--- config.mk ---
export PLATFORM = ihp-sg13g2
export DESIGN_NAME = alu_mul_sequencer
export DESIGN_NICKNAME = d
export VERILOG_FILES = /design/src/rtl/alu_mul_sequencer.sv
export SDC_FILE = /design/constraint.sdc
export NUM_CORES = 1
export LEC_CHECK = 0
export BUFFER_PORTS_ARGS = -buffer_cell sg13g2_buf_4
export CAP_MARGIN = 10
export CORE_MARGIN = 22
export CORE_UTILIZATION = 58
export CTS_CLUSTER_DIAMETER = 30
export DETAILED_ROUTE_END_ITERATION = 12
export PLACE_DENSITY = 0.87
export SYNTH_ARGS = -nofsm -noshare
export SYNTH_HDL_FRONTEND = slang
export SYNTH_SLANG_ARGS = --single-unit
--- constraint.sdc ---
create_clock -name clk -period 2.93 [get_ports clk]
set_input_delay 0.293 -clock clk [delete_from_list [all_inputs] [get_ports clk]]
set_output_delay 0.293 -clock clk [all_outputs]
set_load 0.005 [all_outputs]
--- src/rtl/alu_mul_sequencer.sv ---
// -----------------------------------------------------------------------------
// alu_mul_sequencer
// Unsigned shift-and-add multiplier that borrows an external shared ALU.
// Each multiplier bit takes three ALU passes: conditional add of the
// multiplicand into the accumulator, multiplicand shift left, and multiplier
// shift right. The result is the low 32 bits of op_a*op_b. Arithmetic wraps
// modulo 2^32.
//
// Optional feature (macro EARLY_TERM_EN): when defined, the sequence finishes
// as soon as the shifted multiplier becomes zero (alu_z). Result values are
// the same in both builds. Only the latency differs.
//
// Parameters:
//   NUM_BITS  number of multiplier bits processed (1..32)
// Ports:
//   clk       clock, rising edge
//   rst_n     asynchronous active-low reset
//   start     multiply request, sampled only while idle
//   op_a      multiplicand, captured on the start edge
//   op_b      multiplier, captured on the start edge
//   busy      high in every state except IDLE
//   done      one-cycle pulse while result becomes valid
//   result    registered product, held until the next done
//   alu_a     shared ALU operand A
//   alu_b     shared ALU operand B
//   alu_op    shared ALU opcode
//   alu_out   shared ALU result
//   alu_z     shared ALU zero flag
// -----------------------------------------------------------------------------
module alu_mul_sequencer #(
    parameter int unsigned NUM_BITS = 32
) (
    input  logic        clk,
    input  logic        rst_n,
    input  logic        start,
    input  logic [31:0] op_a,
    input  logic [31:0] op_b,
    output logic        busy,
    output logic        done,
    output logic [31:0] result,
    output logic [31:0] alu_a,
    output logic [31:0] alu_b,
    output logic [3:0]  alu_op,
    input  logic [31:0] alu_out,
    input  logic        alu_z
);

    localparam int unsigned DW  = 32;
    localparam int unsigned OPW = 4;
    localparam int unsigned CW  = 6;

    localparam logic [OPW-1:0] ALU_ADD    = 4'b0000;
    localparam logic [OPW-1:0] ALU_SHL    = 4'b0110;
    localparam logic [OPW-1:0] ALU_SHR    = 4'b0111;
    localparam logic [OPW-1:0] ALU_PASS_A = 4'b1010;

    typedef enum logic [2:0] {
        S_IDLE = 3'd0,
        S_ADD  = 3'd1,
        S_SHL  = 3'd2,
        S_SHR  = 3'd3,
        S_DONE = 3'd4
    } state_t;

    state_t          state;
    state_t          state_nxt;

    logic [DW-1:0]   acc;
    logic [DW-1:0]   acc_nxt;
    logic [DW-1:0]   mcand;
    logic [DW-1:0]   mcand_nxt;
    logic [DW-1:0]   mplier;
    logic [DW-1:0]   mplier_nxt;
    logic [CW-1:0]   cnt;
    logic [CW-1:0]   cnt_nxt;

    logic [DW-1:0]   result_nxt;
    logic            busy_nxt;
    logic            done_nxt;
    logic [DW-1:0]   alu_a_nxt;
    logic [DW-1:0]   alu_b_nxt;
    logic [OPW-1:0]  alu_op_nxt;
    logic            last_iter;
    logic            finish;

    // Final iteration reached when the incremented count equals NUM_BITS.
    assign last_iter = ((cnt + CW'(1)) == CW'(NUM_BITS));

`ifdef EARLY_TERM_EN
    // Stop early once the multiplier has no set bits left.
    assign finish = last_iter | alu_z;
`else
    logic alu_z_unused;
    assign alu_z_unused = alu_z;
    assign finish       = last_iter;
`endif

    // State register.
    always_ff @(posedge clk or negedge rst_n) begin
        if (!rst_n) begin
            state <= S_IDLE;
        end else begin
            state <= state_nxt;
        end
    end

    // Next-state, datapath updates and registered-output preparation.
    // The ALU drive is computed for the state being entered so that the
    // registered alu_* outputs are valid for the whole of that state.
    always_comb begin
        state_nxt  = state;
        acc_nxt    = acc;
        mcand_nxt  = mcand;
        mplier_nxt = mplier;
        cnt_nxt    = cnt;
        result_nxt = result;
        busy_nxt   = 1'b0;
        done_nxt   = 1'b0;
        alu_a_nxt  = '0;
        alu_b_nxt  = '0;
        alu_op_nxt = ALU_PASS_A;

        case (state)
            S_IDLE: begin
                if (start) begin
                    acc_nxt    = '0;
                    mcand_nxt  = op_a;
                    mplier_nxt = op_b;
                    cnt_nxt    = '0;
                    state_nxt  = S_ADD;
                end
            end
            S_ADD: begin
                acc_nxt   = alu_out;
                state_nxt = S_SHL;
            end
            S_SHL: begin
                mcand_nxt = alu_out;
                state_nxt = S_SHR;
            end
            S_SHR: begin
                mplier_nxt = alu_out;
                cnt_nxt    = cnt + CW'(1);
                state_nxt  = finish ? S_DONE : S_ADD;
            end
            S_DONE: begin
                state_nxt = S_IDLE;
            end
            default: begin
                state_nxt = S_IDLE;
            end
        endcase

        busy_nxt = (state_nxt != S_IDLE);
        done_nxt = (state_nxt == S_DONE);

        // The accumulator is final on entry to DONE; publish it then.
        if (state_nxt == S_DONE) begin
            result_nxt = acc_nxt;
        end

        case (state_nxt)
            S_ADD: begin
                alu_a_nxt  = acc_nxt;
                alu_b_nxt  = mcand_nxt;
                alu_op_nxt = mplier_nxt[0] ? ALU_ADD : ALU_PASS_A;
            end
            S_SHL: begin
                alu_a_nxt  = mcand_nxt;
                alu_b_nxt  = DW'(1);
                alu_op_nxt = ALU_SHL;
            end
            S_SHR: begin
                alu_a_nxt  = mplier_nxt;
                alu_b_nxt  = DW'(1);
                alu_op_nxt = ALU_SHR;
            end
            default: begin
                alu_a_nxt  = '0;
                alu_b_nxt  = '0;
                alu_op_nxt = ALU_PASS_A;
            end
        endcase
    end

    // Datapath and output registers.
    always_ff @(posedge clk or negedge rst_n) begin
        if (!rst_n) begin
            acc    <= '0;
            mcand  <= '0;
            mplier <= '0;
            cnt    <= '0;
            result <= '0;
            busy   <= 1'b0;
            done   <= 1'b0;
            alu_a  <= '0;
            alu_b  <= '0;
            alu_op <= ALU_PASS_A;
        end else begin
            acc    <= acc_nxt;
            mcand  <= mcand_nxt;
            mplier <= mplier_nxt;
            cnt    <= cnt_nxt;
            result <= result_nxt;
            busy   <= busy_nxt;
            done   <= done_nxt;
            alu_a  <= alu_a_nxt;
            alu_b  <= alu_b_nxt;
            alu_op <= alu_op_nxt;
        end
    end

endmodule

; Word-level counts from Yosys, hierarchy flattened
; Index checks and enable logic that the tools add are counted.
[op_classes]
n_addsub = 1
eq_ne = 9
n_mux = 15
reduce_logical = 5
[op_table]
columns = operator, count
row1 = $pmux W32 S2, 4
row2 = $mux W32, 3
row3 = $pmux W32 S3, 1
row4 = $eq A3 B2 Y1 const B, 4
row5 = $pmux W3 S4, 1
row6 = $pmux W4 S3, 1
row7 = $pmux W6 S2, 1
row8 = $add A6 B1 Y6 const B, 1
row9 = $eq A3 B1 Y1 const B, 2
row10 = $eq A6 B6 Y1 const B, 1
row11 = $mux W3, 2
row12 = $mux W6, 1
row13 = $mux W4, 1
row14 = $eq A3 B3 Y1 const B, 1
row15 = $logic_not A3 Y1, 1
row16 = $reduce_bool A3 Y1, 1
row17 = $ne A2 B2 Y1 const B, 1
row18 = $reduce_and A2 Y1, 1
row19 = $reduce_bool A2 Y1, 1
row20 = $reduce_or A2 Y1, 1
[totals]
register_bits = 207
inputBits = 100
out_inout_bits = 102

; Depth between registers and ports, before layout
; Gate-level depths: netlist of run 1.
[depth]
ltp_word = 7
depth_mapped = 10
mapped_depth_nobuf = 6

; Worst setup path before layout of run 1
; Ideal clock, no wire load.
[synth_timing]
path_type = reg2reg
from = register alu_op[2] (netlist name)
to = register alu_a[0]
setup_ps = 130
arrival_time_ps = 1005
t_required_ps = 2800
path_slack_ps = 1795
stages_incl_launch_ff = 10
period_less_slack_ps = 1135
path_cell_list = dfrbpq_1 -> buf_8 -> nor2_2 -> buf_8 -> and2_1 -> buf_4 -> buf_16 -> buf_16 -> a221oi_1 -> o21ai_1
[synth_rtl]
columns = item, line_no
row1 = to (signal assigned), 207  ; alu_a <= alu_a_nxt;
row2 = to (decl), 41  ; output logic [31:0] alu_a,

; Final worst setup path of run 1
[layout_timing]
from = register cnt[1]
to = register alu_a[5]
[layout_between]
elab_chain_cells = 6
word_cells_on_any_way = 8
cone_classes = add/sub (1) / eq/ne (4) / mux (3)
[layout_rtl]
columns = item, line_no
row1 = from (decl), 74  ; logic [CW-1:0] cnt;
row2 = from (signal assigned), 203  ; cnt <= cnt_nxt;
row3 = $add A6 B1 Y6 *, 87  ; assign last_iter = ((cnt + CW'(1)) == CW'(NUM_BITS));
row4 = $eq A6 B6 Y1 *, 87
row5 = $mux W3 *, 144  ; state_nxt = finish ? S_DONE : S_ADD;
row6 = $pmux W3 S4 *, 123  ; case (state)
row7 = $eq A3 B2 Y1 or $eq A3 B1 Y1 (tied branches), 162  ; case (state_nxt)
row8 = $pmux W32 S3 *, 162
row9 = named net alu_a_nxt[5], 80  ; logic [DW-1:0] alu_a_nxt;
; Mark *: on every way through the listed nets, which the timed path passes. The rest lies on a longest branch.
; A chain may end at the register's enable or synchronous reset.

==> impl_metrics.tcl, run 1 <==
set metrics [dict create \
    status "finished, final reports clean" \
    clock_latency_ns 0.33 \
    syn_to_final_growth_pct 38.33 \
    worstMarginPinSlew_ns 0.4165 \
    finClkSkew_ns 0.01110 \
    io_pins 202 \
    root_buffer "buf_8" \
    hp-class "in2reg" \
    critPathKind "reg2reg" \
    finalPower_mw 13.03 \
    power.leakage_nw 555.1 \
    antenna_found_initial 0 \
    critPathMaxFanout 8 \
    first_pass_iters 4 \
    rsz0062_at_grt "no" \
    design_area_um2 21890 \
    fin_setup_tns_ns 0 \
    track_usage_pct 11.73 \
    wl_metal2_um 21330 \
    route.metal3.wl_um 15680 \
    dr_wl_metal4_um 2299 \
    drc 0 \
    gp_congestion 0.5701 \
    cts_inserted_buffers 58 \
    slew_violations 0 \
    ys_seq_elements 205 \
    slew_headroom_pct 83.39 \
    postCtsSetupBuffers 0 \
    vias 7462 \
    cp-start-kind "flip-flop" \
    post_cts_resized 0 \
    fin_nets 1204 \
    max_freq_mhz 532.3 \
    htree_levels 3 \
    powerDensity_nw_per_um2 595.5 \
    numPortBuffers 200 \
    die_w_um 209.2 \
    syn_inst 798 \
    placeableCoreArea_um2 26760 \
    finalSetupViolations 0 \
    avgSynthCellArea_um2 19.83 \
    drive_above_1_share_pct 26.07 \
    finalHoldViolations 0 \
    synthDistinctLibCells 29 \
    layout_common_cells "205 x dfrbpq_1, 200 x buf_4, 128 x nand2_1" \
    arrival_ns 2.08 \
    std_cell_rows 43 \
    drt_iter0_drc 710 \
    antenna_cells 0 \
    crit_required_ns 3.13 \
    yosysWarnings 1 \
    dp_cells 1044 \
    grt_pass1_vias 7326 \
    drv_fanout 0 \
    taps 0 \
    yosysSeqAreaShare_pct 63.49 \
    fin_cells 1147 \
    place_area_um2 18580 \
    cts_buffer_depth 3 \
    post-route-min-period_ns 1.879 \
    cts.clk_slew.worst_paths_ns 0.03 \
    ir_worst_vdd_v 0.01063 \
    grt_overflow_total 0 \
    cts_tree "built" \
    endpoint_kind "flip-flop" \
    grt_pass1_wl_um 58720 \
    cap_violations 0 \
    wl_per_cell_um 34.27 \
    start_util_pct 59.12 \
    dp_hpwl_um 27350 \
    routed_wl_um 39310 \
    via_per_inst 6.506 \
    dieArea_um2 43750 \
    cts-hold-fix-buffers 0 \
    die_h_um 209.2 \
    syn-cell-area_um2 15820 \
    drtAntennaViolNets 0 \
    grt_max_degree 9 \
    cts.sinks 205 \
    final_common_cell "dfrbpq_1" \
    synthesis.nets 898 \
    min_period_over_period_pct 64.12 \
]
## logic make-up after synthesis
group / synth area share, %
compound gates: 13.88
xor+xnor: 0.1835
buf+inv: 7.169
flops: 63.49
mux: 0.1147
simple gates: 15.16
## state kept, by name, indices dropped and copies added (netlist names)
signal / flops
state: 1
alu_a: 32
busy: 1
mcand: 32
done: 1
alu_b: 32
alu_op: 4
result: 32
acc: 32
mplier: 32
cnt: 6
## layout make-up
cell class / instances / area, um^2
flip-flops and latches: 205 / 10040
fillers: 843 / 4875
multi-input cells: 493 / 4645
repair buffers: 307 / 3681
clock buffers: 76 / 3099
inverters: 39 / 212.3
clock inverters: 27 / 205.0
## worst max-delay path: stages, from the launching register on
cell and delay (ns):
dfrbpq_1 0.24, and4_2 0.24, nand3b_1 0.21, a21oi_2 0.27
buf_1 0.22, buf_1 0.18, buf_1 0.20, or2_1 0.13
nand3_1 0.09
## metal layers
metal	vias up	part of all wire, %	track usage, %
Metal5	-	0	0
Metal4	0	5.8	0.3391
Metal3	362	40	15.95
Metal2	3527	54	32.59
Metal1	3573	-	-
## stage by stage
step                hold slack (ns)  setup WS (ns)  utilization [%]
floorplan                    0.2683          1.795                -
global placement             0.2778          1.103            69.44
detailed placement           0.2825          1.090            69.44
CTS                          0.1386          1.101            81.78
global route                 0.1362         0.9371            81.78
finish                       0.1579          1.051            81.78
## synth_stat cells
cell type  count  share of area (%)
inv_1         39                1.3
xor2_1         1              0.092
and3_1         1              0.080
nor3_1         1              0.057
or2_1         33                1.9
nand2_1      128                5.9
buf_2         23                1.3
buf_8         18                2.7
nand3_1       37                2.1
nand3b_1      32                2.6
a21o_1        35                2.8
o21ai_1       11               0.63
buf_16         3               0.86
and2_1         4               0.23
a22oi_1       96                6.6
or3_1          1              0.080
a221oi_1       1              0.092
and4_2         1               0.10
nor2_2         2               0.14
a21oi_2        1              0.092
nor2b_2        2               0.16
nor2_1        38                1.7
xnor2_1        1              0.092
buf_1         13               0.60
mux2_1         1               0.11
a21oi_1       64                3.7
dfrbpq_1     205                 63
nand2b_1       2               0.11
buf_4          4               0.37
## final timing paths
kind,from,endpoint,slack [ns],cells after the start
worst min register to register,mplier[27],mplier[27],0.29,2
max in group asynchronous,rst_n,alu_b[3],1.80,5
worst max register to register,cnt[1],alu_a[5],1.05,8
min in group asynchronous,rst_n,alu_a[23],0.19,1
worst max-delay path,cnt[1],alu_a[5],1.05,8
worst min-delay path,alu_out[27],mcand[27],0.16,3
## report_power, final
| part | internal (mW) | switching (mW) |
|---|---|---|
| logic | 1.18 | 1.70 |
| registers | 5.27 | 0.247 |
| clock network | 3.39 | 1.24 |
Power figures use the tool's default switching activity.
==> run 2, diff against run 1 <==
- CORE_UTILIZATION: 58 -> 54
- PLACE_DENSITY: 0.87 -> 0.81
- clock period: 2.93 -> 1.8 ns (I/O delays scaled with it)
==> run 2 against run 1 <==
  * Sequential power is 62% higher
  * Register-to-register slack got worse by 0.81 ns
  * Setup slack got worse by 0.81 ns
  * Global-route usage decreased by 1.0 points
  * Clock-buffer cell count decreased by 4
  * Via count down 3.4%
  * Clock skew is essentially flat
  * Non-clock buffer count is 14 higher
  * Sequential cell count unchanged
  * Cell count hardly changed
  * Highest routed layer is now Metal5
==> impl_metrics.tcl, run 2 (synthesized netlist as in run 1, its figures left out) <==
set metrics [dict create \
    fin_setup_tns_ns 0 \
    p_int_mw 15.64 \
    power.leakage_nw 685.5 \
    finalHoldViolations 0 \
    critPathBufInv 2 \
    std_cell_rows 45 \
    start_util_pct 54.43 \
    hp-class "in2reg" \
    finClkSkew_ns 0.01068 \
    dr_wl_metal4_um 1599 \
    ir_worst_vdd_v 0.01810 \
    path_delay_family "simple AND/OR/NAND/NOR gates" \
    gp_congestion 0.5384 \
    worstPathCellList "nor2_2 > and2_1 > buf_2 > buf_1 > a22oi_1 > nand3b_1 > nand3_1" \
    via_per_inst 6.279 \
    cts.sinks 205 \
    status "finished, final reports clean" \
    clock_latency_ns 0.31 \
    numPortBuffers 200 \
    critPathKind "reg2reg" \
    drive_above_1_share_pct 25.96 \
    grt_max_degree 9 \
    route.metal3.wl_um 15730 \
    ff2ff_setup_slack_ns 0.24 \
    taps 0 \
    wl_metal2_um 19990 \
    cts.clk_slew.worst_paths_ns 0.02 \
    drv_fanout 0 \
    top_layer_used "Metal5" \
    cts_buffer_depth 3 \
    clkPwrFrac_pct 33.6 \
    worstMarginPinSlew_ns 0.3241 \
    routed_wl_um 37380 \
    critPathMaxFanout 8 \
    r2r_cells 7 \
    max_stage_delay_ns 0.24 \
    cts-hold-fix-buffers 0 \
    die_w_um 215.2 \
    seqPwrFrac_pct 43.5 \
    whs_endpoint "mcand[1]" \
    endpoint_kind "flip-flop" \
    rr_startpoint "alu_op[2]" \
    wl_per_cell_um 32.56 \
    slowest_stage "dfrbpq_1" \
    placeableCoreArea_um2 29070 \
    slew_headroom_pct 87.07 \
    worstHoldPathCells 3 \
    post_cts_resized 0 \
    antenna_cells 0 \
    io_pins 202 \
    die_h_um 215.2 \
    drtAntennaViolNets 0 \
    drc 0 \
    cts_tree "built" \
    track_usage_pct 10.70 \
    rsz0062_at_grt "no" \
    cap_violations 0 \
    startpoint "alu_op[2]" \
    fin_nets 1216 \
    final_util_pct 74.72 \
    antenna_found_initial 0 \
    dieArea_um2 46300 \
    arrival_ns 1.75 \
    final_common_cell "dfrbpq_1" \
    post-route-min-period_ns 1.560 \
    grt_overflow_total 0 \
    grt_pass1_wl_um 55490 \
    setup_ws_ns 0.2399 \
    reg2reg_to "alu_a[18]" \
    combPwrFrac_pct 22.8 \
    root_buffer "buf_8" \
    syn_to_final_growth_pct 37.27 \
    switching_share_pct 23.86 \
    powerDensity_nw_per_um2 946.0 \
    vias 7208 \
    min_from "alu_out[1]" \
    slew_violations 0 \
    crit_required_ns 1.99 \
    min_period_over_period_pct 86.67 \
    switchingPower_mw 4.901 \
    first_pass_iters 5 \
    htree_levels 3 \
    postCtsSetupBuffers 0 \
    grt_pass1_vias 7244 \
    cp-start-kind "flip-flop" \
    dp_hpwl_um 28040 \
    dp_slack_ns 0.1474 \
    drt_iter0_drc 460 \
    max_freq_mhz 641.0 \
    finalSetupViolations 0 \
    cts_inserted_buffers 56 \
    layout_common_cells "205 x dfrbpq_1, 202 x buf_4, 128 x nand2_1" \
]
-- run 2: changes by cell type in the layout (fill, tap and decap cells not counted), sizes merged --
cell	previous run	this run
buf	383	393
inv	66	57
-- run 2: cell type report --
class,count,area (um^2)
fillers,1128,7348
clock inverters,18,123.4
multi-input cells,493,4645
repair buffers,321,3841
flip-flops and latches,205,10040
inverters,39,214.1
clock buffers,72,2852
-- run 2: power by group through the flow --
| stage | registers, mW | clock network (mW) | logic [mW] |
|---|---|---|---|
| 2_1_floorplan | 8.87 | 0 | 2.89 |
| 3_3_place_gp | 8.94 | 0 | 4.48 |
| 3_5_place_dp | 8.97 | 0 | 4.61 |
| 4_1_cts | 8.95 | 6.93 | 4.70 |
| 5_1_grt | 9.03 | 7.12 | 5.17 |
| 6_report | 8.94 | 6.91 | 4.69 |
-- run 2: through the flow --
step	total power [mW]	hold slack, ns	cell area (um^2)	cells
6_report	20.55	0.05125	21720	1148
2_1_floorplan	11.76	0.2683	15820	798
5_1_grt	21.32	0.02945	21720	1148
4_1_cts	20.58	0.03581	21720	1148
3_3_place_gp	13.42	0.2780	18740	1058
3_5_place_dp	13.58	0.2825	18740	1058
-- run 2: worst reg2reg max path, stage delays in order (launching register included) --
cell and delay [ns]:
dfrbpq_1 0.24, nor2_2 0.22, and2_1 0.21, buf_2 0.18, buf_1 0.20, a22oi_1 0.16, nand3b_1 0.14, nand3_1 0.08
-- run 2: worst max-delay path by stage --
| stage | slack [ns] | depth (start not counted) | to |
|---|---|---|---|
| final | 0.24 | 7 | alu_a[18] |
| after global routing | 0.10 | 6 | alu_b[4] |
| after CTS | 0.12 | 6 | alu_b[8] |
| after detailed placement | 0.15 | 6 | alu_b[21] |
| after global placement | 0.20 | 6 | alu_b[15] |
| after floorplan | 0.66 | 9 | alu_a[0] |
-- run 2: per-layer routing --
metal / vias up / track usage [%]
Metal5: - / 0
Metal4: 5 / 0.2048
Metal3: 255 / 15.56
Metal2: 3358 / 28.60
Metal1: 3590 / -
==> run 3, diff against run 2 <==
- CORE_UTILIZATION: 54 -> 50
- PLACE_DENSITY: 0.81 -> 0.76
- REMOVE_ABC_BUFFERS: not set -> 1
==> run 3 against run 2 <==
  * First-iteration DRC count shrank 23%
  * Clock skew shrank 0.0031 ns
  * Largest cell class unchanged
  * Clock-buffer cell count grew 2
  * Combinational power is essentially flat
  * Worst hold slack lost 0.016 ns
  * Register-to-register slack lost 0.05 ns
  * Critical path depth is the same
  * Sequential share of layout area shrank 0.66 points
  * Utilization shrank 3.4 points
  * Routed wire length shrank 0.71%
==> impl_metrics.tcl, run 3 (synthesized netlist as in run 1, its figures left out) <==
set metrics [dict create \
    cap_violations 0 \
    clock_latency_ns 0.33 \
    finClkSkew_ns 0.007533 \
    gp_congestion 0.5502 \
    endpoint_kind "flip-flop" \
    htree_levels 3 \
    fin_nets 1223 \
    place_area_um2 18810 \
    powerDensity_nw_per_um2 951.0 \
    drive_above_1_share_pct 28.67 \
    fill_cells 1322 \
    grt_overflow_total 0 \
    regArea_um2 10040 \
    whs_endpoint "mcand[17]" \
    critPathMaxFanout 8 \
    ff2ff_setup_slack_ns 0.19 \
    dieArea_um2 49230 \
    dp_cells 1058 \
    cp-start-kind "flip-flop" \
    fin_cells 1165 \
    arrival_ns 1.81 \
    grt_pass1_vias 7454 \
    drc 0 \
    placeableCoreArea_um2 30880 \
    grt_max_degree 9 \
    design_area_um2 22030 \
    io_pins 202 \
    track_usage_pct 10.02 \
    cp_common_cell "buf_1" \
    dp_hpwl_um 28440 \
    hp-class "in2reg" \
    final_util_pct 71.35 \
    rsz0062_at_grt "no" \
    post-route-min-period_ns 1.606 \
    fin_setup_tns_ns 0 \
    antenna_cells 0 \
    cts_tree "built" \
    antenna_found_initial 0 \
    critPathKind "reg2reg" \
    crit_required_ns 2.00 \
    cts_buffer_depth 3 \
    slew_violations 0 \
    root_buffer "buf_8" \
    die_w_um 221.9 \
    reg2reg_to "alu_a[27]" \
    worstMarginPinSlew_ns 0.4588 \
    vias 6964 \
    drt_iter0_drc 353 \
    start_util_pct 51.23 \
    std_cell_rows 46 \
    r2r_cells 7 \
    postCtsSetupBuffers 0 \
    ir_worst_vdd_v 0.03070 \
    worstHoldPathCells 3 \
    grt_pass1_wl_um 55810 \
    slew_headroom_pct 81.70 \
    power.leakage_nw 769.6 \
    finalSetupViolations 0 \
    cts.clk_slew.worst_paths_ns 0.02 \
    max_freq_mhz 622.6 \
    slowest_stage "and2_1" \
    min_from "alu_out[17]" \
    via_per_inst 5.978 \
    drv_fanout 0 \
    hold_slack_ns 0.03566 \
    cts.sinks 205 \
    post_cts_resized 0 \
    routed_wl_um 37110 \
    status "finished, final reports clean" \
    numPortBuffers 200 \
    die_h_um 221.9 \
    min_period_over_period_pct 89.24 \
    drtAntennaViolNets 0 \
    worstPathCellList "buf_2 > buf_1 > and2_1 > buf_1 > a22oi_1 > or2_1 > nand3_1" \
    dp_slack_ns 0.1764 \
    cts_inserted_buffers 63 \
    taps 0 \
    syn_to_final_growth_pct 39.27 \
    cts-hold-fix-buffers 0 \
    first_pass_iters 4 \
    layout_common_cells "205 x dfrbpq_1, 205 x buf_4, 128 x nand2_1" \
    finalHoldViolations 0 \
    wl_per_cell_um 31.85 \
    rr_startpoint "state[0]" \
    max_stage_delay_ns 0.29 \
    multi_input_area_um2 4645 \
    finalPower_mw 20.96 \
    setup_ws_ns 0.1937 \
]
run 3: changes by cell type in the layout (fill, tap and decap cells not counted), sizes merged:
cell | previous run | this run
buf | 393 | 395
inv | 57 | 72
run 3: final cells by class:
class	instances	share of cell area (%)
Sequential cell	205	45.58
Multi-Input combinational cell	493	21.08
Timing Repair Buffer	321	17.73
Clock buffer	74	13.46
Clock inverter	33	1.194
Inverter	39	0.9634
run 3: worst max path at each step:
stage / to / start / slack [ns]
final: alu_a[27] / state[0] / 0.19
after global routing: alu_a[24] / state[0] / 0.06
after CTS: alu_a[24] / state[0] / 0.17
after detailed placement: alu_a[24] / state[0] / 0.18
after global placement: alu_a[24] / state[0] / 0.24
after floorplan: alu_a[10] / state[0] / -0.59
run 3: report_power, final:
part / internal, mW / switching, mW / total [mW]
Clock: 5.31 / 1.99 / 7.30
Combinational: 2.05 / 2.66 / 4.71
Sequential: 8.58 / 0.366 / 8.94
run 3: critical path: cells and delay by family (launching register included):
| family | cells | cell delay [ns] |
|---|---|---|
| simple gates | 3 | 0.47 |
| flops | 1 | 0.27 |
| buf+inv | 3 | 0.58 |
| compound gates | 1 | 0.16 |
run 3: layer usage:
metal | track usage (%) | wire [um] | vias up
Metal3 | 15.93 | 16670 | 122
Metal1 | - | - | 3610
Metal4 | 0.2730 | 941 | 0
Metal5 | 0 | 0 | -
Metal2 | 24.89 | 19500 | 3232
